The PDK used here is ASAP7 with modified .lib files: the timing, capacitance and power values were changed, while the .lef, .gds and wire RC files are unchanged. All results below are for the modified .lib, and differ from what the original PDK gives.

<file path="config.mk">
export PLATFORM = asap7
export DESIGN_NAME = regfile_wb_ctrl
export DESIGN_NICKNAME = d
export VERILOG_FILES = /design/src/rtl/regfile_wb_ctrl_pkg.sv /design/src/rtl/regfile_wb_fifo.sv /design/src/rtl/regfile_wb_ctrl.sv
export SDC_FILE = /design/constraint.sdc
export NUM_CORES = 1
export LEC_CHECK = 0
export BC_NLDM_LIB_FILES = /design/modified/asap7sc7p5t_AO_RVT_FF_nldm_211120.lib /design/modified/asap7sc7p5t_INVBUF_RVT_FF_nldm_220122.lib /design/modified/asap7sc7p5t_OA_RVT_FF_nldm_211120.lib /design/modified/asap7sc7p5t_SIMPLE_RVT_FF_nldm_211120.lib /design/modified/asap7sc7p5t_SEQ_RVT_FF_nldm_220123.lib
export BUFFER_PORTS_ARGS = -buffer_cell BUFx2_ASAP7_75t_R
export CAP_MARGIN = 25
export CORE_MARGIN = 1
export CORE_UTILIZATION = 25
export CORNER = BC
export CTS_CLUSTER_DIAMETER = 50
export CTS_CLUSTER_SIZE = 10
export DETAILED_ROUTE_END_ITERATION = 12
export GPL_TIMING_DRIVEN = 0
export PLACE_DENSITY = 0.51
export RECOVER_POWER = 50
export SYNTH_ARGS = -nofsm -noshare
export SYNTH_HDL_FRONTEND = slang
export SYNTH_HIERARCHICAL = 1
export SYNTH_MINIMUM_KEEP_SIZE = 0
export SYNTH_SLANG_ARGS = --single-unit
</file>
<file path="constraint.sdc">
# times in ps, capacitances in fF
create_clock -name clk -period 450 [get_ports clk]
set_input_delay 45 -clock clk [delete_from_list [all_inputs] [get_ports clk]]
set_output_delay 45 -clock clk [all_outputs]
set_load 10 [all_outputs]
</file>
<file path="src/rtl/regfile_wb_ctrl_pkg.sv">
// Shared types and constants for the register-file writeback controller.
// Queue entries carry a destination register and its result.
package regfile_wb_ctrl_pkg;

    localparam int WB_AW = 5;
    localparam int WB_DW = 32;

    localparam logic [WB_AW-1:0] REG_ZERO = 5'd0;

    typedef struct packed {
        logic [WB_AW-1:0] addr;
        logic [WB_DW-1:0] data;
    } wb_entry_t;

    // r0 is hard-wired zero, so it is never written or forwarded
    function automatic logic addr_live(input logic [WB_AW-1:0] a);
        return a != REG_ZERO;
    endfunction

endpackage

</file>
<file path="src/rtl/regfile_wb_fifo.sv">
// In-order writeback queue: up to two pushes and one pop per cycle.
// Entries are exposed oldest-first (index 0 = head) for the forwarding search.
module regfile_wb_fifo
    import regfile_wb_ctrl_pkg::*;
#(
    parameter int DEPTH = 4,
    parameter int CW    = $clog2(DEPTH) + 1
) (
    input  logic             clk,
    input  logic             rst,
    input  logic             push0_i,
    input  wb_entry_t        push0_ent_i,
    input  logic             push1_i,
    input  wb_entry_t        push1_ent_i,
    input  logic             pop_i,
    output logic [CW-1:0]    count_o,
    output wb_entry_t        ent_o [DEPTH],
    output logic [DEPTH-1:0] vld_o
);

    localparam int PW = $clog2(DEPTH);

    wb_entry_t     mem_q [DEPTH];
    wb_entry_t     mem_d [DEPTH];
    logic [PW-1:0] wr_ptr_q, wr_ptr_d;
    logic [PW-1:0] rd_ptr_q, rd_ptr_d;
    logic [CW-1:0] count_q, count_d;
    logic [1:0]    n_push_s;
    logic [PW-1:0] wr_ptr_nx_s;

    // Next-state: push0 is older and lands first; push1 follows it
    always_comb begin
        mem_d       = mem_q;
        n_push_s    = {1'b0, push0_i} + {1'b0, push1_i};
        wr_ptr_nx_s = wr_ptr_q + PW'(1);
        if (push0_i) begin
            mem_d[wr_ptr_q] = push0_ent_i;
        end else begin
            mem_d[wr_ptr_q] = mem_d[wr_ptr_q];
        end
        if (push1_i) begin
            mem_d[push0_i ? wr_ptr_nx_s : wr_ptr_q] = push1_ent_i;
        end else begin
            mem_d[wr_ptr_q] = mem_d[wr_ptr_q];
        end
        wr_ptr_d = wr_ptr_q + PW'(n_push_s);
        rd_ptr_d = rd_ptr_q + PW'(pop_i);
        count_d  = count_q + CW'(n_push_s) - CW'(pop_i);
    end

    // Queue state registers
    always_ff @(posedge clk or posedge rst) begin
        if (rst) begin
            for (int i = 0; i < DEPTH; i++) begin
                mem_q[i] <= '0;
            end
            wr_ptr_q <= '0;
            rd_ptr_q <= '0;
            count_q  <= '0;
        end else begin
            mem_q    <= mem_d;
            wr_ptr_q <= wr_ptr_d;
            rd_ptr_q <= rd_ptr_d;
            count_q  <= count_d;
        end
    end

    // Age-ordered view of the queue
    always_comb begin
        for (int i = 0; i < DEPTH; i++) begin
            ent_o[i] = mem_q[rd_ptr_q + PW'(i)];
            vld_o[i] = CW'(i) < count_q;
        end
    end

    assign count_o = count_q;

endmodule

</file>
<file path="src/rtl/regfile_wb_ctrl.sv">
// Writeback controller: merges load and ALU results into one register-file
// write per cycle, with youngest-match forwarding for two decode reads.
module regfile_wb_ctrl
    import regfile_wb_ctrl_pkg::*;
#(
    parameter int DEPTH = 4,
    parameter int AW    = WB_AW,
    parameter int DW    = WB_DW
) (
    input  logic                       clk,
    input  logic                       rst,
    input  logic                       mem_valid,
    output logic                       mem_ready,
    input  logic [AW-1:0]              mem_addr,
    input  logic [DW-1:0]              mem_data,
    input  logic                       alu_valid,
    output logic                       alu_ready,
    input  logic [AW-1:0]              alu_addr,
    input  logic [DW-1:0]              alu_data,
    input  logic                       wr_hold,
    output logic                       wr_en,
    output logic [AW-1:0]              wr_addr,
    output logic [DW-1:0]              wr_data,
    input  logic [AW-1:0]              fwd1_addr,
    input  logic [AW-1:0]              fwd2_addr,
    output logic                       fwd1_hit,
    output logic                       fwd2_hit,
    output logic [DW-1:0]              fwd1_data,
    output logic [DW-1:0]              fwd2_data,
    output logic [$clog2(DEPTH):0]     count,
    output logic                       pending
);

    localparam int CW = $clog2(DEPTH) + 1;

    logic [CW-1:0]    count_s;
    logic [CW-1:0]    free_s;
    wb_entry_t        ent_s [DEPTH];
    logic [DEPTH-1:0] vld_s;
    logic             push_mem_s, push_alu_s, pop_s;
    wb_entry_t        mem_ent_s, alu_ent_s;

    logic             wr_en_q,   wr_en_d;
    logic [AW-1:0]    wr_addr_q, wr_addr_d;
    logic [DW-1:0]    wr_data_q, wr_data_d;

    logic [AW-1:0]    fwd_addr_s [2];
    logic [1:0]       fwd_hit_s;
    logic [DW-1:0]    fwd_data_s [2];

    // Readies look only at the registered count; a same-cycle pop earns no credit
    always_comb begin
        free_s    = CW'(DEPTH) - count_s;
        mem_ready = free_s >= CW'(1);
        if (mem_valid) begin
            alu_ready = free_s >= CW'(2);
        end else begin
            alu_ready = free_s >= CW'(1);
        end
        mem_ent_s  = '{addr: mem_addr, data: mem_data};
        alu_ent_s  = '{addr: alu_addr, data: alu_data};
        push_mem_s = mem_valid && mem_ready && addr_live(mem_addr);
        push_alu_s = alu_valid && alu_ready && addr_live(alu_addr);
        pop_s      = (count_s != CW'(0)) && !wr_hold;
    end

    regfile_wb_fifo #(
        .DEPTH (DEPTH),
        .CW    (CW)
    ) u_fifo (
        .clk         (clk),
        .rst         (rst),
        .push0_i     (push_mem_s),
        .push0_ent_i (mem_ent_s),
        .push1_i     (push_alu_s),
        .push1_ent_i (alu_ent_s),
        .pop_i       (pop_s),
        .count_o     (count_s),
        .ent_o       (ent_s),
        .vld_o       (vld_s)
    );

    // Output stage: address/data hold their last value when idle
    always_comb begin
        wr_en_d   = 1'b0;
        wr_addr_d = wr_addr_q;
        wr_data_d = wr_data_q;
        if (pop_s) begin
            wr_en_d   = 1'b1;
            wr_addr_d = ent_s[0].addr;
            wr_data_d = ent_s[0].data;
        end else begin
            wr_en_d   = 1'b0;
        end
    end

    // Register-file write port registers
    always_ff @(posedge clk or posedge rst) begin
        if (rst) begin
            wr_en_q   <= 1'b0;
            wr_addr_q <= '0;
            wr_data_q <= '0;
        end else begin
            wr_en_q   <= wr_en_d;
            wr_addr_q <= wr_addr_d;
            wr_data_q <= wr_data_d;
        end
    end

    // Forwarding: output register is oldest, then queue head to tail; later matches win
    always_comb begin
        fwd_addr_s[0] = fwd1_addr;
        fwd_addr_s[1] = fwd2_addr;
        for (int k = 0; k < 2; k++) begin
            fwd_hit_s[k]  = 1'b0;
            fwd_data_s[k] = '0;
            if (addr_live(fwd_addr_s[k])) begin
                if (wr_en_q && (wr_addr_q == fwd_addr_s[k])) begin
                    fwd_hit_s[k]  = 1'b1;
                    fwd_data_s[k] = wr_data_q;
                end else begin
                    fwd_hit_s[k]  = 1'b0;
                end
                for (int i = 0; i < DEPTH; i++) begin
                    if (vld_s[i] && (ent_s[i].addr == fwd_addr_s[k])) begin
                        fwd_hit_s[k]  = 1'b1;
                        fwd_data_s[k] = ent_s[i].data;
                    end else begin
                        fwd_hit_s[k]  = fwd_hit_s[k];
                    end
                end
            end else begin
                fwd_hit_s[k] = 1'b0;
            end
        end
    end

    assign fwd1_hit  = fwd_hit_s[0];
    assign fwd2_hit  = fwd_hit_s[1];
    assign fwd1_data = fwd_data_s[0];
    assign fwd2_data = fwd_data_s[1];
    assign wr_en     = wr_en_q;
    assign wr_addr   = wr_addr_q;
    assign wr_data   = wr_data_q;
    assign count     = count_s;
    assign pending   = (count_s != CW'(0)) || wr_en_q;

endmodule

</file>
<file path="asap7_excerpts/config.mk">
# Excerpt of asap7/config.mk
# A value set with ?= is a default, which the design's own settings replace.
export DONT_USE_CELLS          = *x1p*_ASAP7* *xp*_ASAP7*
export DONT_USE_CELLS          += SDF* ICG*
export IO_PLACER_H             ?= M4
export IO_PLACER_V             ?= M5
export MIN_ROUTING_LAYER       ?= M2
export MIN_CLK_ROUTING_LAYER   ?= M4
export MAX_ROUTING_LAYER       ?= M7
</file>
<file path="asap7_excerpts/tech.lef">
# Excerpt of asap7/lef/asap7_tech_1x_201209.lef
LAYER M1
  TYPE ROUTING ;
  DIRECTION VERTICAL ;
  PITCH 0.036 ;
  WIDTH 0.018 ;
END M1
LAYER M2
  TYPE ROUTING ;
  DIRECTION HORIZONTAL ;
  WIDTH 0.018 ;
  PITCH 0.045 0.036 ;
END M2
LAYER M3
  TYPE ROUTING ;
  DIRECTION VERTICAL ;
  PITCH 0.036 ;
  WIDTH 0.018 ;
END M3
LAYER M4
  TYPE ROUTING ;
  DIRECTION HORIZONTAL ;
  PITCH 0.048 ;
  WIDTH 0.024 ;
END M4
LAYER M5
  TYPE ROUTING ;
  DIRECTION VERTICAL ;
  PITCH 0.048 ;
  WIDTH 0.024 ;
END M5
LAYER M6
  TYPE ROUTING ;
  DIRECTION HORIZONTAL ;
  PITCH 0.064 ;
  WIDTH 0.032 ;
END M6
LAYER M7
  TYPE ROUTING ;
  DIRECTION VERTICAL ;
  PITCH 0.064 ;
  WIDTH 0.032 ;
  TYPE ROUTING ;
  DIRECTION VERTICAL ;
END M7
# Excerpt of asap7/lef/asap7sc7p5t_28_R_1x_220121a.lef
SITE asap7sc7p5t
  CLASS CORE ;
  SIZE 0.054 BY 0.270 ;
END asap7sc7p5t
</file>
<file path="asap7_excerpts/setRC.tcl">
# Excerpt of asap7/setRC.tcl
# Resistance in kohm and capacitance in fF, per um of wire. Final timing uses extracted values instead.
set_layer_rc -layer M2 -resistance 4.62311E-02 -capacitance 1.84542E-01
set_layer_rc -layer M3 -resistance 3.63251E-02 -capacitance 1.53955E-01
set_layer_rc -layer M4 -resistance 2.03083E-02 -capacitance 1.89434E-01
set_layer_rc -layer M5 -resistance 1.93005E-02 -capacitance 1.71593E-01
set_layer_rc -layer M6 -resistance 1.18619E-02 -capacitance 1.76146E-01
set_layer_rc -layer M7 -resistance 1.25311E-02 -capacitance 1.47030E-01
set_wire_rc -signal -resistance 3.23151E-02 -capacitance 1.73323E-01
set_wire_rc -clock -resistance 5.13971E-02 -capacitance 1.44549E-01
</file>
<file path="asap7_excerpts/modified/cells.lib">
/* Modified .lib (not the original ASAP7 values) */
/* An excerpt, not the whole library; the values are the modified ones that the flow read. It holds,
   for a selection of cell families, the type with the most instances after synthesis of the first
   run. Some cells of the worst setup path after synthesis of the first run are included. Some of
   that path's arcs have their delay table, with only the index points near the path's slews and
   loads. Of an arc's conditions, only those that set its delay on the path are kept. The other
   tables are samples, cut to their first index points. All files have the units and conditions of
   the first. Everything else is left out. */
/* /design/modified/asap7sc7p5t_AO_RVT_FF_nldm_211120.lib (modified) */
library (asap7sc7p5t_AO_RVT_FF_nldm_211120) {
  delay_model : table_lookup;
  capacitive_load_unit (1,ff);
  leakage_power_unit : "1pW";
  time_unit : "1ps";
  voltage_unit : "1V";
  nom_voltage : 0.77;
  lu_table_template (delay_template_7x7_x1) {
    variable_1 : input_net_transition;
    variable_2 : total_output_net_capacitance;
  }
  power_lut_template (power_template_7x7_x1) {
    variable_1 : input_transition_time;
    variable_2 : total_output_net_capacitance;
  }
  cell (AO21x1_ASAP7_75t_R) {
    area : 0.08748;
    leakage_power () {
      value : 114.821;
    }
    pin (Y) {
      direction : output;
      function : "(A1 * A2) + (B)";
      timing () {
        related_pin : "A1";
        timing_sense : positive_unate;
        timing_type : combinational;
        cell_rise (delay_template_7x7_x1) {
          index_1 ("5, 10");
          index_2 ("0.72, 1.44");
          values ( \
            "10.7058, 12.6808", \
            "11.4681, 13.4463" \
          );
        }
      }
      internal_power () {
        related_pin : "B";
        when : "(!A1 * !A2)";
        rise_power (power_template_7x7_x1) {
          index_1 ("5, 10, 20");
          index_2 ("0.72, 1.44");
          values ( \
            "0.123317, 0.129119", \
            "0.117396, 0.12217", \
            "0.113929, 0.118256" \
          );
        }
      }
    }
    pin (A1) {
      direction : input;
      capacitance : 0.520807;
    }
    pin (A2) {
      direction : input;
      capacitance : 0.532705;
    }
    pin (B) {
      direction : input;
      capacitance : 0.532949;
    }
  }
}
/* /design/modified/asap7sc7p5t_INVBUF_RVT_FF_nldm_220122.lib (modified) */
library (asap7sc7p5t_INVBUF_RVT_FF_nldm_211120) {
  lu_table_template (delay_template_7x7_x1) {
    variable_1 : input_net_transition;
    variable_2 : total_output_net_capacitance;
  }
  cell (BUFx2_ASAP7_75t_R) {
    area : 0.0729;
    leakage_power () {
      value : 133.077;
    }
    pin (Y) {
      direction : output;
      function : "A";
    }
    pin (A) {
      direction : input;
      capacitance : 0.421241;
    }
  }
  cell (BUFx3_ASAP7_75t_R) {
    area : 0.08748;
    pin (Y) {
      direction : output;
      function : "A";
      timing () {
        related_pin : "A";
        timing_sense : positive_unate;
        timing_type : combinational;
        cell_fall (delay_template_7x7_x1) {
          index_1 ("5, 10");
          index_2 ("2.88, 5.76, 11.52, 23.04");
          values ( \
            "21.5057, 25.7433, 33.2277, 47.3866", \
            "24.0252, 28.2522, 35.7396, 49.9198" \
          );
        }
      }
    }
    pin (A) {
      direction : input;
      capacitance : 0.506264;
    }
  }
  cell (INVx1_ASAP7_75t_R) {
    area : 0.04374;
    leakage_power () {
      value : 82.1928;
    }
    pin (Y) {
      direction : output;
      function : "!A";
      timing () {
        related_pin : "A";
        timing_sense : negative_unate;
        timing_type : combinational;
        cell_fall (delay_template_7x7_x1) {
          index_1 ("80, 160");
          index_2 ("0.72, 1.44");
          values ( \
            "15.7843, 22.474", \
            "19.0996, 28.0227" \
          );
        }
      }
    }
    pin (A) {
      direction : input;
      capacitance : 0.560647;
    }
  }
}
/* /design/modified/asap7sc7p5t_OA_RVT_FF_nldm_211120.lib (modified) */
library (asap7sc7p5t_OA_RVT_FF_nldm_211120) {
  lu_table_template (delay_template_7x7_x1) {
    variable_1 : input_net_transition;
    variable_2 : total_output_net_capacitance;
  }
  power_lut_template (power_template_7x7_x1) {
    variable_1 : input_transition_time;
    variable_2 : total_output_net_capacitance;
  }
  cell (OA21x2_ASAP7_75t_R) {
    area : 0.10206;
    leakage_power () {
      value : 195.348;
    }
    pin (Y) {
      direction : output;
      function : "(A1 * B) + (A2 * B)";
      timing () {
        related_pin : "A1";
        timing_sense : positive_unate;
        timing_type : combinational;
        cell_rise (delay_template_7x7_x1) {
          index_1 ("5, 10");
          index_2 ("1.44, 2.88, 5.76");
          values ( \
            "17.6737, 20.5333, 25.4315", \
            "19.3252, 22.1854, 27.0798" \
          );
        }
      }
      internal_power () {
        related_pin : "B";
        when : "(!A1 * A2)";
        rise_power (power_template_7x7_x1) {
          index_1 ("5, 10");
          index_2 ("1.44, 2.88, 5.76");
          values ( \
            "0.143715, 0.150366, 0.157777", \
            "0.13981, 0.146019, 0.153824" \
          );
        }
      }
    }
    pin (A1) {
      direction : input;
      capacitance : 0.612173;
    }
    pin (A2) {
      direction : input;
      capacitance : 0.642005;
    }
    pin (B) {
      direction : input;
      capacitance : 0.629958;
    }
  }
}
/* /design/modified/asap7sc7p5t_SIMPLE_RVT_FF_nldm_211120.lib (modified) */
library (asap7sc7p5t_SIMPLE_RVT_FF_nldm_250407) {
  lu_table_template (delay_template_7x7) {
    variable_1 : input_net_transition;
    variable_2 : total_output_net_capacitance;
  }
  cell (AND2x2_ASAP7_75t_R) {
    area : 0.08748;
    pin (Y) {
      direction : output;
      function : "(A * B)";
      timing () {
        related_pin : "A";
        timing_sense : positive_unate;
        timing_type : combinational;
        cell_fall (delay_template_7x7) {
          index_1 ("40, 80, 160");
          index_2 ("5.76, 11.52, 23.04");
          values ( \
            "44.8537, 54.9329, 74.3097", \
            "56.0197, 66.2489, 85.7211", \
            "72.2778, 82.7615, 102.162" \
          );
        }
      }
    }
    pin (A) {
      direction : input;
      capacitance : 0.441111;
    }
    pin (B) {
      direction : input;
      capacitance : 0.450069;
    }
  }
  cell (AND4x1_ASAP7_75t_R) {
    area : 0.10206;
    cell_leakage_power : 96.1414;
    leakage_power () {
      value : 96.1414;
    }
    pin (Y) {
      direction : output;
      function : "(A * B * C * D)";
    }
    pin (A) {
      direction : input;
      capacitance : 0.51292;
    }
    pin (B) {
      direction : input;
      capacitance : 0.47881;
    }
    pin (C) {
      direction : input;
      capacitance : 0.477447;
    }
    pin (D) {
      direction : input;
      capacitance : 0.491444;
    }
  }
  cell (FAx1_ASAP7_75t_R) {
    area : 0.20412;
    cell_leakage_power : 382.481;
    leakage_power () {
      value : 382.481;
    }
    pin (CON) {
      direction : output;
      function : "(!A * !B) + (!A * !CI) + (!B * !CI)";
      timing () {
        related_pin : "B";
        timing_sense : negative_unate;
        timing_type : combinational;
        when : "(A * !CI)";
        cell_fall (delay_template_7x7) {
          index_1 ("40, 80");
          index_2 ("0.72, 1.44, 2.88");
          values ( \
            "31.9443, 38.1326, 48.747", \
            "40.0813, 48.1635, 62.0268" \
          );
        }
      }
    }
    pin (SN) {
      direction : output;
      function : "(A * B * !CI) + (A * !B * CI) + (!A * B * CI) + (!A * !B * !CI)";
    }
    pin (A) {
      direction : input;
      capacitance : 1.69592;
    }
    pin (B) {
      direction : input;
      capacitance : 1.86084;
    }
    pin (CI) {
      direction : input;
      capacitance : 1.37057;
    }
  }
  cell (NAND2x1_ASAP7_75t_R) {
    area : 0.08748;
    cell_leakage_power : 193.51;
    leakage_power () {
      value : 193.51;
    }
    pin (Y) {
      direction : output;
      function : "(!A) + (!B)";
      timing () {
        related_pin : "B";
        timing_sense : negative_unate;
        timing_type : combinational;
        cell_rise (delay_template_7x7) {
          index_1 ("10, 20");
          index_2 ("0.72, 1.44, 2.88");
          values ( \
            "12.7983, 16.2629, 22.7799", \
            "16.4758, 21.0576, 28.3143" \
          );
        }
      }
    }
    pin (A) {
      direction : input;
      capacitance : 0.938713;
    }
    pin (B) {
      direction : input;
      capacitance : 0.940078;
    }
  }
  cell (NOR2x1_ASAP7_75t_R) {
    area : 0.08748;
    cell_leakage_power : 129.82;
    leakage_power () {
      value : 129.82;
    }
    pin (Y) {
      direction : output;
      function : "(!A * !B)";
      timing () {
        related_pin : "A";
        timing_sense : negative_unate;
        timing_type : combinational;
        cell_rise (delay_template_7x7) {
          index_1 ("5, 10, 20");
          index_2 ("0.72, 1.44");
          values ( \
            "6.17799, 7.89804", \
            "7.28769, 9.06264", \
            "8.71734, 10.8336" \
          );
        }
      }
    }
    pin (A) {
      direction : input;
      capacitance : 1.01318;
    }
    pin (B) {
      direction : input;
      capacitance : 1.0269;
    }
  }
  cell (OR3x1_ASAP7_75t_R) {
    area : 0.08748;
    cell_leakage_power : 129.596;
    leakage_power () {
      value : 129.596;
    }
    pin (Y) {
      direction : output;
      function : "(A) + (B) + (C)";
      timing () {
        related_pin : "C";
        timing_sense : positive_unate;
        timing_type : combinational;
        cell_fall (delay_template_7x7) {
          index_1 ("10, 20, 40");
          index_2 ("0.72, 1.44");
          values ( \
            "21.2515, 23.8946", \
            "23.0053, 25.6362", \
            "25.6329, 28.3506" \
          );
        }
      }
    }
    pin (A) {
      direction : input;
      capacitance : 0.496808;
    }
    pin (B) {
      direction : input;
      capacitance : 0.466022;
    }
    pin (C) {
      direction : input;
      capacitance : 0.491164;
    }
  }
  cell (TIEHIx1_ASAP7_75t_R) {
    area : 0.04374;
    cell_leakage_power : 1.30592;
    leakage_power () {
      value : 1.30592;
    }
    pin (H) {
      direction : output;
      function : "1";
    }
  }
  cell (XNOR2x2_ASAP7_75t_R) {
    area : 0.16038;
    cell_leakage_power : 280.944;
    leakage_power () {
      value : 280.944;
    }
    pin (Y) {
      direction : output;
      function : "(A * B) + (!A * !B)";
      timing () {
        related_pin : "B";
        timing_sense : non_unate;
        timing_type : combinational;
        cell_rise (delay_template_7x7) {
          index_1 ("10, 20, 40, 80");
          index_2 ("1.44, 2.88");
          values ( \
            "27.185, 30.0176", \
            "30.4779, 33.3087", \
            "34.98, 37.8137", \
            "41.4815, 44.3299" \
          );
        }
      }
    }
    pin (A) {
      direction : input;
      capacitance : 1.10388;
    }
    pin (B) {
      direction : input;
      capacitance : 1.03463;
    }
  }
}
/* /design/modified/asap7sc7p5t_SEQ_RVT_FF_nldm_220123.lib (modified) */
library (asap7sc7p5t_SEQ_RVT_FF_nldm_220123) {
  lu_table_template (delay_template_7x7) {
    variable_1 : input_net_transition;
    variable_2 : total_output_net_capacitance;
  }
  power_lut_template (passive_power_template_7x1) {
    variable_1 : input_transition_time;
  }
  cell (DFFASRHQNx1_ASAP7_75t_R) {
    area : 0.37908;
    leakage_power () {
      value : 356.555;
    }
    pin (QN) {
      direction : output;
      function : "IQN";
      timing () {
        related_pin : "CLK";
        timing_sense : non_unate;
        timing_type : rising_edge;
        cell_fall (delay_template_7x7) {
          index_1 ("5, 10");
          index_2 ("1.44, 2.88, 5.76, 11.52");
          values ( \
            "47.3156, 54.7052, 65.9762, 84.1531", \
            "49.1141, 56.5046, 67.7721, 85.9483" \
          );
        }
      }
    }
    pin (CLK) {
      direction : input;
      capacitance : 0.347175;
      internal_power () {
        when : "(!D * !RESETN * !SETN * !QN)";
        rise_power (passive_power_template_7x1) {
          index_1 ("5, 10");
          values ( \
            "0.250875, 0.247245" \
          );
        }
      }
    }
    pin (D) {
      direction : input;
      capacitance : 0.430166;
    }
    pin (RESETN) {
      direction : input;
      capacitance : 0.554007;
    }
    pin (SETN) {
      direction : input;
      capacitance : 0.803477;
    }
    ff (IQN,IQNN) {
      clear : "!SETN";
      clocked_on : "CLK";
      next_state : "!D";
      preset : "!RESETN";
    }
  }
}
</file>
(results with the modified .lib)
# [Word level (Yosys, flattened, before mapping)]
# Index checks and enable logic that the tools add are counted.
[totals] register_bits=193 input_bits=89 out_inout_bits=110
[classes] add_sub_neg=10 n_lt_le_gt_ge=14 eq_ne=10 muxes=55 bitwise_logic=6 n_reduce_logical=24
[op_table] operator="148-bit bitwise mux" n=4
[op_table] operator="37-bit two-way mux" n=14
[op_table] operator="37-bit binary-select mux with 2-bit select" n=6
[op_table] operator="32-bit two-way mux" n=12
[op_table] operator="148-bit two-way mux" n=2
[op_table] operator="37-bit demux with 2-bit select" n=2
[op_table] operator="5-bit equality test" n=10
[op_table] operator="5-bit nonzero test" n=4
[op_table] operator="3-bit >= comparator, second input constant" n=6
[op_table] operator="2-bit NOT with 3-bit output" n=6
[op_table] operator="1-bit logical AND" n=17
[op_table] operator="1-bit two-way mux" n=14
[op_table] operator="1-bit by 3-bit less-than comparator with 1-bit output, first input constant" n=2
[op_table] operator="2-bit by 3-bit less-than comparator with 1-bit output, first input constant" n=2
[op_table] operator="3-bit by 1-bit less-than comparator with 1-bit output, second input constant" n=2
[op_table] operator="2-bit by 1-bit adder with 2-bit output, second input constant" n=2
[op_table] operator="2-bit adder, second input constant" n=2
[op_table] operator="3-bit by 2-bit adder with 3-bit output" n=1
[op_table] operator="3-bit by 1-bit >= comparator with 1-bit output, second input constant" n=1
[op_table] operator="3-bit by 2-bit >= comparator with 1-bit output, second input constant" n=1
[op_table] operator="3-bit nonzero test" n=1
[op_table] operator="3-bit by 1-bit subtractor with 3-bit output" n=1
[op_table] operator="3-bit subtractor, first input constant" n=1
[op_table] operator="1-bit by 1-bit adder with 2-bit output" n=1
[op_table] operator="other kinds (5)" n=5

# [Depth between registers and ports, before layout]
# Gate-level depths: netlist of the first run.
[depth] ltp_word=12 mapped_depth=16 depth_no_buf=12

# [Cells and area by module]
# Netlist of the first run, hierarchy kept.
[by_module_without_submodules] module="regfile_wb_fifo" instances=1 cells_each=1595 area_per_inst_um2=199.804
[by_module_without_submodules] module="regfile_wb_ctrl" instances=1 cells_each=714 area_per_inst_um2=82.800

# [Least setup slack after synthesis of the first run]
# OpenSTA, ideal clock, no wires.
[synth_timing] path_kind="reg-to-reg" startpoint="register u_fifo.count_q[2], in the netlist u_fifo/count_o[2]" endpoint="register u_fifo.count_q[2], in the netlist u_fifo/count_o[2]" arrival_ps=498.1 path_slack_ps=-65.4 path_stages_with_launch=14 synth_period_minus_slack_ps=515.4 path_cell_list="DFFASRHQNx1 > INVx1 > INVx1 > OR3x1 > BUFx2 > AND2x2 > AND3x1 > BUFx3 > XNOR2x2 > XNOR2x2 > NAND2x1 > FAx1 > XNOR2x2 > XNOR2x2"
[synth_via] elab_chain_len=8 elab_cells_between_ends=13 cone_classes="add/sub (4); order compare (2); mux (1); reduce/logical (6)"
[synth_lines] item="from (decl)" line_no="regfile_wb_fifo.sv:27" rtl="logic [CW-1:0] count_q, count_d;"
[synth_lines] item="from (signal assigned)" line_no="regfile_wb_fifo.sv:64" rtl="count_q <= count_d;"
[synth_lines] item="3-bit subtractor" line_no="regfile_wb_ctrl.sv:53" rtl="free_s = CW'(DEPTH) - count_s;"
[synth_lines] item="3-bit by 1-bit >= comparator with 1-bit output" line_no="regfile_wb_ctrl.sv:54" rtl="mem_ready = free_s >= CW'(1);"
[synth_lines] item="named net mem_ready" line_no="regfile_wb_ctrl.sv:13" rtl="output logic mem_ready,"
[synth_lines] item="1-bit two-way mux" line_no="regfile_wb_ctrl.sv:55" rtl="if (mem_valid) begin"
[synth_lines] item="named net alu_ready" line_no="regfile_wb_ctrl.sv:17" rtl="output logic alu_ready,"
[synth_lines] item="1-bit logical AND (2 in series)" line_no="regfile_wb_ctrl.sv:63" rtl="push_alu_s = alu_valid && alu_ready && addr_live(alu_addr);"
[synth_lines] item="named net push_alu_s" line_no="regfile_wb_ctrl.sv:40" rtl="logic push_mem_s, push_alu_s, pop_s;"
[synth_lines] item="1-bit by 1-bit adder with 2-bit output" line_no="regfile_wb_fifo.sv:34" rtl="n_push_s = {1'b0, push0_i} + {1'b0, push1_i};"
[synth_lines] item="3-bit by 2-bit adder with 3-bit output" line_no="regfile_wb_fifo.sv:48" rtl="count_d = count_q + CW'(n_push_s) - CW'(pop_i);"
[synth_lines] item="3-bit by 1-bit subtractor with 3-bit output" line_no="regfile_wb_fifo.sv:48"
[synth_lines] item="named net u_fifo.count_d[2]" line_no="regfile_wb_fifo.sv:27"
# The timed path passes the listed nets, and every way through them passes these cells.
# A chain may end at the register's enable or synchronous reset.

# [Cells and area after synthesis of the first run, for the excerpt's cell types]
[synth_cells_by_type] lib_cell="OA21x2" n=336 total_area_um2=34.292
[synth_cells_by_type] lib_cell="AO21x1" n=323 total_area_um2=28.256
[synth_cells_by_type] lib_cell="DFFASRHQNx1" n=193 total_area_um2=73.162
[synth_cells_by_type] lib_cell="INVx1" n=174 total_area_um2=7.611
[synth_cells_by_type] lib_cell="BUFx2" n=170 total_area_um2=12.393
[synth_cells_by_type] lib_cell="NAND2x1" n=156 total_area_um2=13.647
[synth_cells_by_type] lib_cell="OR3x1" n=111 total_area_um2=9.710
[synth_cells_by_type] lib_cell="AND4x1" n=91 total_area_um2=9.287
[synth_cells_by_type] lib_cell="BUFx3" n=74 total_area_um2=6.474
[synth_cells_by_type] lib_cell="NOR2x1" n=41 total_area_um2=3.587
[synth_cells_by_type] lib_cell="XNOR2x2" n=25 total_area_um2=4.010
[synth_cells_by_type] lib_cell="AND2x2" n=21 total_area_um2=1.837
[synth_cells_by_type] lib_cell="TIEHIx1" n=2 total_area_um2=0.087
[synth_cells_by_type] lib_cell="FAx1" n=1 total_area_um2=0.204
[synth_cells_by_type] lib_cell="other types (36)" n=591 total_area_um2=78.047
[synth_cells_by_type] lib_cell="all cells" n=2309 total_area_um2=282.604

# [Worst setup path after synthesis of the first run, arc by arc]
# OpenSTA, ideal clock, no wires.
[synth_launch] path_kind="reg-to-reg" launch_clock_arrival_ps=0.0
[synth_path_arcs] lib_cell="DFFASRHQNx1" pins="CLK -> QN" edge_in_out="rise -> fall" input_transition_ps=0.0 fanout=4 load_fF=3.08 arc_delay_ps=53.7 t_out_ps=53.7
[synth_path_arcs] lib_cell="INVx1" pins="A -> Y" edge_in_out="fall -> rise" input_transition_ps=32.5 fanout=5 load_fF=12.72 arc_delay_ps=63.0 t_out_ps=116.7
[synth_path_arcs] lib_cell="INVx1" pins="A -> Y" edge_in_out="rise -> fall" input_transition_ps=107.0 fanout=2 load_fF=0.96 arc_delay_ps=19.4 t_out_ps=136.1
[synth_path_arcs] lib_cell="OR3x1" pins="C -> Y" edge_in_out="fall -> fall" input_transition_ps=29.3 fanout=1 load_fF=0.42 arc_delay_ps=23.1 t_out_ps=159.2
[synth_path_arcs] lib_cell="BUFx2" pins="A -> Y" edge_in_out="fall -> fall" input_transition_ps=9.4 fanout=3 load_fF=10.90 arc_delay_ps=42.2 t_out_ps=201.4
[synth_path_arcs] lib_cell="AND2x2" pins="A -> Y" edge_in_out="fall -> fall" input_transition_ps=46.3 fanout=2 load_fF=10.47 arc_delay_ps=54.9 t_out_ps=256.3
[synth_path_arcs] lib_cell="AND3x1" pins="B -> Y" edge_in_out="fall -> fall" input_transition_ps=42.2 fanout=1 load_fF=0.51 arc_delay_ps=26.4 t_out_ps=282.7
[synth_path_arcs] lib_cell="BUFx3" pins="A -> Y" edge_in_out="fall -> fall" input_transition_ps=8.7 fanout=8 load_fF=9.14 arc_delay_ps=32.0 t_out_ps=314.7
[synth_path_arcs] lib_cell="XNOR2x2" pins="B -> Y" edge_in_out="fall -> rise" input_transition_ps=28.3 fanout=2 load_fF=1.48 arc_delay_ps=32.4 t_out_ps=347.1
[synth_path_arcs] lib_cell="XNOR2x2" pins="B -> Y" edge_in_out="rise -> fall" input_transition_ps=12.0 fanout=2 load_fF=1.88 arc_delay_ps=33.7 t_out_ps=380.8
[synth_path_arcs] lib_cell="NAND2x1" pins="B -> Y" edge_in_out="fall -> rise" input_transition_ps=13.0 fanout=1 load_fF=1.86 arc_delay_ps=19.7 t_out_ps=400.5
[synth_path_arcs] lib_cell="FAx1" pins="B -> CON" edge_in_out="rise -> fall" input_transition_ps=55.3 fanout=1 load_fF=0.94 arc_delay_ps=37.1 t_out_ps=437.6
[synth_path_arcs] lib_cell="XNOR2x2" pins="B -> Y" edge_in_out="fall -> rise" input_transition_ps=44.9 fanout=1 load_fF=1.03 arc_delay_ps=35.0 t_out_ps=472.6
[synth_path_arcs] lib_cell="XNOR2x2" pins="B -> Y" edge_in_out="rise -> rise" input_transition_ps=11.0 fanout=1 load_fF=0.43 arc_delay_ps=25.5 t_out_ps=498.1
[synth_capture] arrival_ps=498.1 t_required_ps=432.8 path_slack_ps=-65.4

(results with the modified .lib)
==> results.py, run 1 <==
metrics = {
    "status": {
        "status": "complete, but fails checks",
        "violations": "negative setup slack",
    },
    "placed_design": {
        "hpwl_um": 9140,
        "io_buffers": 188,
        "gp_congestion": 0.623,
        "placedCellCount": 3002,
        "place_ws_ps": -96.8,
    },
    "critical_path": {
        "worstPathRequired_ps": 405,
        "crit_buf_inv": 5,
        "crit_chain": "BUFx6f -> BUFx3 -> OA211x2 -> AO21x2 -> XNOR2x1 -> OA211x2 -> NAND3x2 -> AND3x4 -> BUFx12f -> AO221x1 -> AO32x1 -> BUFx3 -> BUFx3",
        "cp_data_arrival_time_ps": 537,
        "worstReg2RegStart": "u_fifo/count_o[2]",
        "worstSetupStartpoint": "u_fifo/rd_ptr_q[1]",
        "cp_slowest_cell": "DFFASRHQNx1",
        "startpoint_type": "flop",
        "path_class": "reg -> out",
        "r2r_cells": 14,
        "r2r-end": "u_fifo/mem_q[121]",
        "crit_top_cell": "BUFx3",
        "crit_family": "buffers and inverters",
        "endpoint_kind": "primary output",
        "crit_fanout": 10,
        "r2r_setup_slack_ps": 15,
        "cpPeakStageDelay_ps": 62,
    },
    "synth": {
        "netlist_area_um2": 283,
        "synth_async_sr_flop_share_pct": 100,
        "netlist_instances": 2309,
        "synth_top_area_share_pct": 25.9,
        "yosysMostFrequentCell": "OA21x2",
        "synth_cell_types": 50,
        "synth_top_cell_by_area": "DFFASRHQNx1",
        "synth_ff_type": "DFFASRHQNx1",
        "synthTopCellsByCount": "336 x OA21x2, 323 x AO21x1, 193 x DFFASRHQNx1",
        "syn_area_per_cell_um2": 0.122,
        "synth_warnings": 33,
        "synth_area_leaders": "DFFASRHQNx1 26%, OA21x2 12%, AO21x1 10%, OA211x2 7.3%, AO211x2 6.1%",
        "synth_seq_cells": 193,
        "seq_area_frac_synth_pct": 25.9,
    },
    "pwr": {
        "power_leakage_nw": 378,
        "power.share.clock_pct": 7.6,
        "combPwrFrac_pct": 79.3,
        "p_per_area_nw_per_um2": 25300,
        "ir_worst_vdd_mv": 6.14,
        "p_switching_w": 0.00413,
        "pwr-share-seq_pct": 13.0,
        "p_total_w": 0.00881,
        "internal-power_w": 0.00468,
        "swShare_pct": 46.9,
    },
    "clock_tree": {
        "cts_tree": "done",
        "clock_latency_ps": 94,
        "h-tree-depth": 4,
        "clock-sinks": 193,
        "root_buffer": "BUFx8",
        "cts_buffer_depth": 2,
        "numCtsBuffers": 17,
        "clkTransAtPathRegs_ps": 16,
    },
    "timing": {
        "rsz0062_at_grt": "yes",
        "final.min_clock_period_ps": 582,
        "fin_setup_tns_ps": -7965,
        "slew_viol_final": 0,
        "timing.fmax_mhz": 1720,
        "setup_viol": 66,
        "slew-limit-headroom_pct": 24.1,
        "holdWs_ps": 7.41,
        "fin_ws_ps": -132,
        "fin_crit_sh_pct": 129,
        "worst_pin_slew_ps": 243,
        "clock_skew_ps": 7.94,
        "hold_violations": 0,
    },
    "detailed_routing": {
        "initialDrtViolationCount": 511,
        "first_pass_iters": 6,
        "ant_nets": 0,
        "drc": 0,
        "wirelength_um": 11000,
        "via_per_inst": 7.93,
        "wire_per_inst_um": 3.41,
        "num_vias": 25478,
    },
    "floorplan": {
        "rows": 124,
        "die_area_um2": 1270,
        "io_pins": 199,
        "die_x_um": 35.6,
        "core_area_um2": 1120,
        "start_util_pct": 25.1,
        "die_h_um": 35.6,
    },
    "final_layout": {
        "syn_to_final_growth_pct": 23.2,
        "diodes": 0,
        "drive_gt1_share_pct": 51.4,
        "num-fill-cells": 5541,
        "instances_no_fill": 3211,
        "nets": 2977,
    },
    "min_path": {
        "hold_depth": 4,
        "hold_start": "alu_data[27]",
        "min_to": "u_fifo/mem_q[64]",
        "hold_class": "in -> reg",
    },
    "global_route": {
        "grt_pass1_wl_um": 14900,
        "grt_usage_pct": 10.1,
        "grt.overflow.total": 0,
        "grt_max_degree": 59,
        "grt_pass1_vias": 21641,
    },
    "flow_run": {
        "maxCapViolCount": 0,
    },
}
-- worst max-delay path by stage --
stage / end / cells past startpoint
after global routing: fwd1_data[19] / 15
after detailed placement: fwd1_data[5] / 15
after floorplan: u_fifo/count_o[2] / 14
final: fwd2_data[19] / 13
after CTS: fwd1_data[16] / 15
after global placement: fwd1_data[5] / 15
-- timing repair --
| action | CTS | global route |
|---|---|---|
| gates cloned | 8 | 1 |
| hold endpoints to repair | 169 | 0 |
| setup buffers | 27 | 12 |
| endpoints found under the setup margin | 67 | 81 |
| hold buffers | 135 | 0 |
| gates resized for setup | 343 | 58 |
| pin swaps | 34 | 25 |
-- state kept, by name (all words and copies together) (netlist names) --
| register | cells |
|---|---|
| u_fifo/mem_q | 148 |
| wr_data | 32 |
| wr_addr | 5 |
| u_fifo/count_o | 3 |
| u_fifo/rd_ptr_q | 2 |
| u_fifo/wr_ptr_q | 2 |
| wr_en | 1 |
-- cell families (layout without fill, tap and decap cells) --
group / after synthesis / after routing / synth area share [%]
AO/OA/AOI/OAI: 1019 / 1019 / 40.8
XOR/XNOR: 47 / 47 / 2.70
adder cells (fa/ha/maj): 2 / 2 / 0.119
buffers and inverters: 456 / 855 / 11.2
flip-flops: 193 / 193 / 25.9
other: 2 / 193 / 0.0310
AND/OR/NAND/NOR: 590 / 591 / 19.3
-- cell type report --
type / count / area (µm²) / share of cell area (%)
flip-flops and latches: 193 / 73.2 / 21.0
inverters: 177 / 8.00 / 2.30
clock inverters: 8 / 0.729 / 0.209
multi-input cells: 1659 / 179 / 51.5
clock buffers: 24 / 6.33 / 1.82
repair buffers: 373 / 35.3 / 10.1
tie cells: 193 / 8.44 / 2.42
well taps: 311 / 9.07 / 2.60
plain buffers: 273 / 27.9 / 8.01
-- cell usage in the layout (no fill, tap or decap), types with 5 or more instances in the layout --
cell type    count
BUFx2          387
XNOR2x2         25
AO221x1         33
BUFx3          102
OR3x1          110
BUFx12f         32
AND4x1          90
OA21x2         336
BUFx4f          24
AO21x2           9
TIEHIx1        193
OR4x1            5
INVx2            7
BUFx16f         16
AO32x1          34
NAND2x1        151
INVx1          165
XOR2x2          15
AO211x2         74
INVx4            5
AND3x1          34
OA211x2        177
NOR2x1          39
DFFASRHQNx1    193
AO22x1          26
AO21x1         314
OR2x2          109
BUFx6f         103
BUFx8            6
AND2x2          14
AND2x4           9
INVx3            5
NAND2x2          6
-- power by group through the flow --
stage | clock [W] | sequential [W] | combinational [W]
floorplan | 0 | 0.00111 | 0.00505
global placement | 0 | 0.00116 | 0.00616
detailed placement | 0 | 0.00116 | 0.00618
CTS | 0.000684 | 0.00115 | 0.00678
global route | 0.000706 | 0.00117 | 0.00720
finish | 0.000670 | 0.00115 | 0.00699
-- stage by stage --
stage               util (%)  cell area, µm²
detailed placement      28.0             315
global route            31.0             348
global placement        27.9             314
CTS                     30.7             345
finish                  31.0             348
floorplan                  -             291
-- routing by layer --
metal / GRT usage, % / routed length [µm] / vias to the layer above
M5: 2.62 / 419 / 2
M1: - / - / 9243
M4: 1.93 / 751 / 238
M6: 0 / 0 / 2
M7: 0 / 0 / -
M3: 20.9 / 5380 / 1514
M2: 23.3 / 4410 / 14479
-- tightest hold or removal path, cell delays in order --
cell and delay, ps:
BUFx2 17, BUFx2 26, AO211x2 13, OA21x2 12
No activity file was read; power rests on OpenSTA's default activity.
==> run 2: changes to the inputs <==
--- a/config.mk
+++ b/config.mk
@@ -15,6 +15,7 @@
 export CTS_CLUSTER_SIZE = 10
 export DETAILED_ROUTE_END_ITERATION = 12
 export GPL_TIMING_DRIVEN = 0
+export MAX_ROUTING_LAYER = M5
 export PLACE_DENSITY = 0.51
 export RECOVER_POWER = 50
 export SYNTH_ARGS = -nofsm -noshare
(results with the modified .lib)
==> run 2 against run 1 <==
The flow still finishes with violations (negative setup slack). Via count grew 1.3%. Power is 1.3% higher. First-iteration DRC count rose by 10%. Clock power about the same. Sequential power is essentially flat. Clock skew shrank 0.26 ps. Register-to-register slack worse by 5 ps.
==> results.py, run 2 (synthesized netlist as in run 1, its figures left out) <==
metrics = {
    "clock_tree": {
        "h-tree-depth": 4,
        "clock_latency_ps": 94,
        "cts_tree": "done",
        "cts_buffer_depth": 2,
        "clkTransAtPathRegs_ps": 16,
        "clock-sinks": 193,
        "numCtsBuffers": 17,
        "root_buffer": "BUFx8",
    },
    "floorplan": {
        "start_util_pct": 25.1,
        "die_x_um": 35.6,
        "io_pins": 199,
        "die_area_um2": 1270,
        "rows": 124,
        "die_h_um": 35.6,
        "core_area_um2": 1120,
    },
    "detailed_routing": {
        "wire_per_inst_um": 3.42,
        "ant_nets": 0,
        "wirelength_um": 11000,
        "wl_m4_um": 765,
        "drc": 0,
        "first_pass_iters": 4,
        "num_vias": 25813,
        "routed-wl-m3_um": 5460,
        "via_per_inst": 8.01,
        "initialDrtViolationCount": 562,
        "drt-m2-wl_um": 4420,
        "top_layer": "M5",
    },
    "final_layout": {
        "num-fill-cells": 5527,
        "post-route-cell-area_um2": 351,
        "multiInputGateArea_um2": 179,
        "final_cell_mix": "403 x BUFx2, 336 x OA21x2, 313 x AO21x1, 193 x DFFASRHQNx1, 193 x TIEHIx1",
        "syn_to_final_growth_pct": 24.0,
        "seq_area_um2": 73.2,
        "diodes": 0,
        "largest_reg_flops": 148,
        "nets": 2990,
        "regMostFlops": "u_fifo/mem_q",
        "drive_gt1_share_pct": 51.7,
        "final_common_cell": "BUFx2",
    },
    "critical_path": {
        "cpPeakStageDelay_ps": 52,
        "worstReg2RegStart": "u_fifo/count_o[2]",
        "cp_slowest_cell": "AND4x2",
        "crit_top_cell": "BUFx12f",
        "r2r_setup_slack_ps": 10,
        "crit_buf_inv": 6,
        "path_class": "reg -> out",
        "r2r-end": "u_fifo/count_o[2]",
        "crit_chain": "BUFx6f -> BUFx12f -> BUFx12f -> BUFx12f -> OA211x2 -> AO21x2 -> XNOR2x2 -> AND2x2 -> AND4x2 -> BUFx6f -> AND3x1 -> OA31x2 -> OA21x2 -> BUFx12f",
        "crit_family": "buffers and inverters",
        "endpoint_kind": "primary output",
        "startpoint_type": "flop",
        "r2r_cells": 15,
        "crit_fanout": 7,
        "worstPathRequired_ps": 405,
        "cp_data_arrival_time_ps": 535,
    },
    "pwr": {
        "ir_worst_vdd_mv": 6.48,
        "p_total_w": 0.00893,
        "power_leakage_nw": 383,
        "p_per_area_nw_per_um2": 25500,
    },
    "placed_design": {
        "gp_congestion": 0.696,
        "hpwl_um": 9140,
        "place_ws_ps": -96.9,
        "io_buffers": 188,
        "postPlaceCellArea_um2": 315,
    },
    "status": {
        "status": "complete, but fails checks",
        "violations": "negative setup slack",
    },
    "timing": {
        "timing.fmax_mhz": 1720,
        "rsz0062_at_grt": "yes",
        "setup_viol": 66,
        "slew_viol_final": 0,
        "slew-limit-headroom_pct": 24.3,
        "hold_violations": 0,
        "clock_skew_ps": 7.68,
        "final.min_clock_period_ps": 580,
        "holdWs_ps": 6.82,
        "fin_ws_ps": -130,
        "worst_pin_slew_ps": 242,
        "fin_crit_sh_pct": 129,
    },
    "min_path": {
        "hold_start": "alu_data[27]",
        "hold_depth": 4,
        "hold_class": "in -> reg",
        "min_to": "u_fifo/mem_q[64]",
    },
    "flow_run": {
        "maxCapViolCount": 0,
    },
    "global_route": {
        "grt_usage_pct": 13.1,
        "grt_max_degree": 59,
        "grt_pass1_vias": 21661,
        "grt_pass1_wl_um": 14900,
        "grt.overflow.total": 0,
    },
}
[run 2: layer usage]
metal | global-route usage [%] | vias up
M7 | - | -
M5 | 2.38 | 0
M3 | 21.1 | 1550
M4 | 1.84 | 223
M2 | 23.4 | 14770
M6 | - | 0
M1 | - | 9270
[run 2: cell type report]
| type | count | area share, % |
|---|---|---|
| timing repair buffer | 391 | 10.8 |
| tie | 193 | 2.41 |
| clock buffer | 24 | 1.81 |
| inverter | 177 | 2.28 |
| clock inverter | 8 | 0.208 |
| tap | 311 | 2.59 |
| buffer | 268 | 7.90 |
| sequential | 193 | 20.9 |
| multi-input combinational | 1659 | 51.2 |
[run 2: stage by stage]
step	utilization [%]	TNS, ps	instances
6_report	31.2	-7968	3224
5_1_grt	31.2	-9003	3224
4_1_cts	30.7	-8588	3212
3_5_place_dp	28.0	-5299	3002
3_3_place_gp	27.9	-5885	2999
2_1_floorplan	-	-4.18	2500
[run 2: tightest hold or removal path: cells and delay by family]
family	cells	cell delay, ps
compound gates	2	25
buf+inv	2	43
[run 2: how the worst max path moves through the flow]
stage	from	end	slack, ps	depth (start not counted)
2_1_floorplan	u_fifo/count_o[2]	u_fifo/count_o[2]	-4	14
3_3_place_gp	u_fifo/rd_ptr_q[0]	fwd1_data[5]	-96	15
3_5_place_dp	u_fifo/rd_ptr_q[0]	fwd1_data[5]	-97	15
4_1_cts	u_fifo/rd_ptr_q[0]	fwd1_data[16]	-138	15
5_1_grt	u_fifo/rd_ptr_q[0]	fwd1_data[16]	-148	15
6_report	u_fifo/rd_ptr_q[0]	fwd1_data[13]	-130	14
[run 2: power breakdown]
group,switching (W),internal (W),total [W]
Clock,0.000222,0.000451,0.000672
Sequential,0.000251,0.000899,0.00115
Combinational,0.00369,0.00342,0.00711
[run 2: repair_timing]
action                     4_1_cts  5_1_grt
pin swaps                       24       42
setup buffers                   24       17
setup endpoints to repair       67       75
gates resized for setup        323      104
hold endpoints to repair       169        0
hold buffers                   150        0
gates cloned                     6        5
==> run 3: changes to the inputs <==
--- a/config.mk
+++ b/config.mk
@@ -8,6 +8,7 @@
 export BC_NLDM_LIB_FILES = /design/modified/asap7sc7p5t_AO_RVT_FF_nldm_211120.lib /design/modified/asap7sc7p5t_INVBUF_RVT_FF_nldm_220122.lib /design/modified/asap7sc7p5t_OA_RVT_FF_nldm_211120.lib /design/modified/asap7sc7p5t_SIMPLE_RVT_FF_nldm_211120.lib /design/modified/asap7sc7p5t_SEQ_RVT_FF_nldm_220123.lib
 export BUFFER_PORTS_ARGS = -buffer_cell BUFx2_ASAP7_75t_R
 export CAP_MARGIN = 25
+export CORE_ASPECT_RATIO = 0.75
 export CORE_MARGIN = 1
 export CORE_UTILIZATION = 25
 export CORNER = BC
(results with the modified .lib)
==> run 3 against run 2 <==
The run still ends with negative setup slack unresolved. Routed wire length increased by 2.2%. Clock power shrank 3%. Worst hold slack gained 0.41 ps. Via count rose by 1.5%. Critical path depth increased by 1. Power down 1.2%. Highest routed layer unchanged.
==> results.py, run 3 (synthesized netlist as in run 1, its figures left out) <==
metrics = {
    "floorplan": {
        "die_x_um": 40.8,
        "io_pins": 199,
        "core_area_um2": 1120,
        "start_util_pct": 25.2,
        "die_area_um2": 1270,
        "rows": 107,
        "die_h_um": 31.1,
    },
    "clock_tree": {
        "h-tree-depth": 4,
        "clock-sinks": 193,
        "clock_latency_ps": 93,
        "cts_tree": "done",
        "clkTransAtPathRegs_ps": 17,
        "root_buffer": "BUFx8",
        "cts_buffer_depth": 2,
        "numCtsBuffers": 17,
    },
    "critical_path": {
        "worstPathRequired_ps": 405,
        "crit_fanout": 6,
        "startpoint_type": "flop",
        "crit_chain": "BUFx6f -> INVx3 -> BUFx6f -> BUFx12f -> NAND2x2 -> OA21x2 -> AO21x1 -> XNOR2x2 -> AND2x4 -> AND4x2 -> NOR2x2 -> BUFx6f -> OA211x2 -> OA21x2 -> BUFx6f",
        "endpoint_kind": "primary output",
        "crit_top_cell": "BUFx6f",
        "cp_slowest_cell": "DFFASRHQNx1",
        "cp_data_arrival_time_ps": 529,
        "path_class": "reg -> out",
        "cpPeakStageDelay_ps": 56,
    },
    "pwr": {
        "ir_worst_vdd_mv": 6.65,
        "internal-power_w": 0.00461,
        "power_leakage_nw": 373,
        "pwr-share-seq_pct": 13.3,
        "power.share.clock_pct": 7.4,
        "swShare_pct": 47.7,
        "p_per_area_nw_per_um2": 25600,
        "p_switching_w": 0.00421,
        "combPwrFrac_pct": 79.3,
    },
    "final_layout": {
        "nets": 2971,
        "final_cell_mix": "378 x BUFx2, 336 x OA21x2, 310 x AO21x1, 193 x DFFASRHQNx1, 193 x TIEHIx1",
        "drive_gt1_share_pct": 51.5,
        "final_common_cell": "BUFx2",
        "regMostFlops": "u_fifo/mem_q",
        "largest_reg_flops": 148,
        "diodes": 0,
        "syn_to_final_growth_pct": 22.0,
    },
    "detailed_routing": {
        "first_pass_iters": 5,
        "wirelength_um": 11300,
        "via_per_inst": 8.29,
        "num_vias": 26197,
        "initialDrtViolationCount": 617,
        "ant_nets": 0,
        "wire_per_inst_um": 3.57,
        "drc": 0,
    },
    "global_route": {
        "grt_max_degree": 61,
        "grt_pass1_vias": 21178,
        "grt.overflow.total": 0,
        "grt_usage_pct": 13.4,
        "grt_pass1_wl_um": 15200,
    },
    "timing": {
        "fin_ws_ps": -124,
        "worst_pin_slew_ps": 237,
        "fin_crit_sh_pct": 128,
        "timing.fmax_mhz": 1740,
        "slew_viol_final": 0,
        "clock_skew_ps": 9.26,
        "slew-limit-headroom_pct": 25.9,
        "final.min_clock_period_ps": 574,
        "fin_setup_tns_ps": -7634,
        "holdWs_ps": 7.22,
        "hold_violations": 0,
        "setup_viol": 66,
        "rsz0062_at_grt": "yes",
    },
    "status": {
        "status": "complete, but fails checks",
        "violations": "negative setup slack",
    },
    "flow_run": {
        "maxCapViolCount": 0,
    },
    "min_path": {
        "hold_class": "in -> reg",
    },
    "placed_design": {
        "hpwl_um": 9410,
        "gp_congestion": 0.707,
        "io_buffers": 188,
    },
}
run 3: power by group through the flow:
stage | Combinational (W) | Clock, W | Sequential, W
floorplan | 0.00505 | 0 | 0.00111
global placement | 0.00622 | 0 | 0.00118
detailed placement | 0.00624 | 0 | 0.00117
CTS | 0.00683 | 0.000662 | 0.00116
global route | 0.00722 | 0.000682 | 0.00119
finish | 0.00700 | 0.000652 | 0.00117
run 3: final cells by class:
class,instances,area [µm²]
Tie cell,193,8.44
Tap cell,268,7.81
Fill cell,5577,775
Timing Repair Buffer,368,33.5
Inverter,177,7.98
Sequential cell,193,73.2
Clock buffer,20,5.83
Buffer,272,27.2
Clock inverter,11,1.43
Multi-Input combinational cell,1659,179
run 3: worst paths after layout:
| kind | startpoint | endpoint | slack (ps) | cells after the start |
|---|---|---|---|---|
| max | u_fifo/rd_ptr_q[0] | fwd1_data[16] | -124 | 15 |
| min | alu_data[8] | u_fifo/mem_q[8] | 7 | 4 |
| max reg2reg | u_fifo/count_o[2] | u_fifo/mem_q[137] | 17 | 14 |
| min reg2reg | wr_data[11] | wr_data[11] | 64 | 2 |
| max in group asynchronous | rst | u_fifo/mem_q[81] | 175 | 6 |
| min in group asynchronous | rst | u_fifo/mem_q[107] | 14 | 4 |
run 3: worst max-delay path: cells and delay by family (launching register included):
kind / cells / cell delay [ps]
AO/OA/AOI/OAI: 4 / 93
XOR/XNOR: 1 / 27
buffers and inverters: 6 / 146
flip-flops: 1 / 56
AND/OR/NAND/NOR: 4 / 108
run 3: metal layers:
metal,track usage [%],up-vias,routed length (µm)
M1,-,9229,-
M2,27.5,14807,5000
M3,18.7,1927,4920
M4,1.79,234,976
M5,2.25,0,377
M6,-,0,0
M7,-,-,0
run 3: metrics by stage:
step | setup slack (ps) | utilization, % | power [W] | cell area (µm²) | instances
after floorplan | -4.18 | - | 0.00615 | 291 | 2500
after global placement | -93.3 | 27.9 | 0.00740 | 313 | 2956
after detailed placement | -94.2 | 28.0 | 0.00741 | 314 | 2959
after CTS | -125 | 30.5 | 0.00865 | 342 | 3151
after global routing | -135 | 30.8 | 0.00908 | 345 | 3161
final | -124 | 30.8 | 0.00883 | 345 | 3161
run 3: timing repair:
| action | CTS | global route |
|---|---|---|
| gates cloned | 8 | 3 |
| gates resized for setup | 308 | 77 |
| setup endpoints to repair | 67 | 75 |
| hold buffers | 131 | 0 |
| endpoints found under the hold margin | 172 | 0 |
| pin swaps | 25 | 24 |
| setup buffers | 27 | 10 |
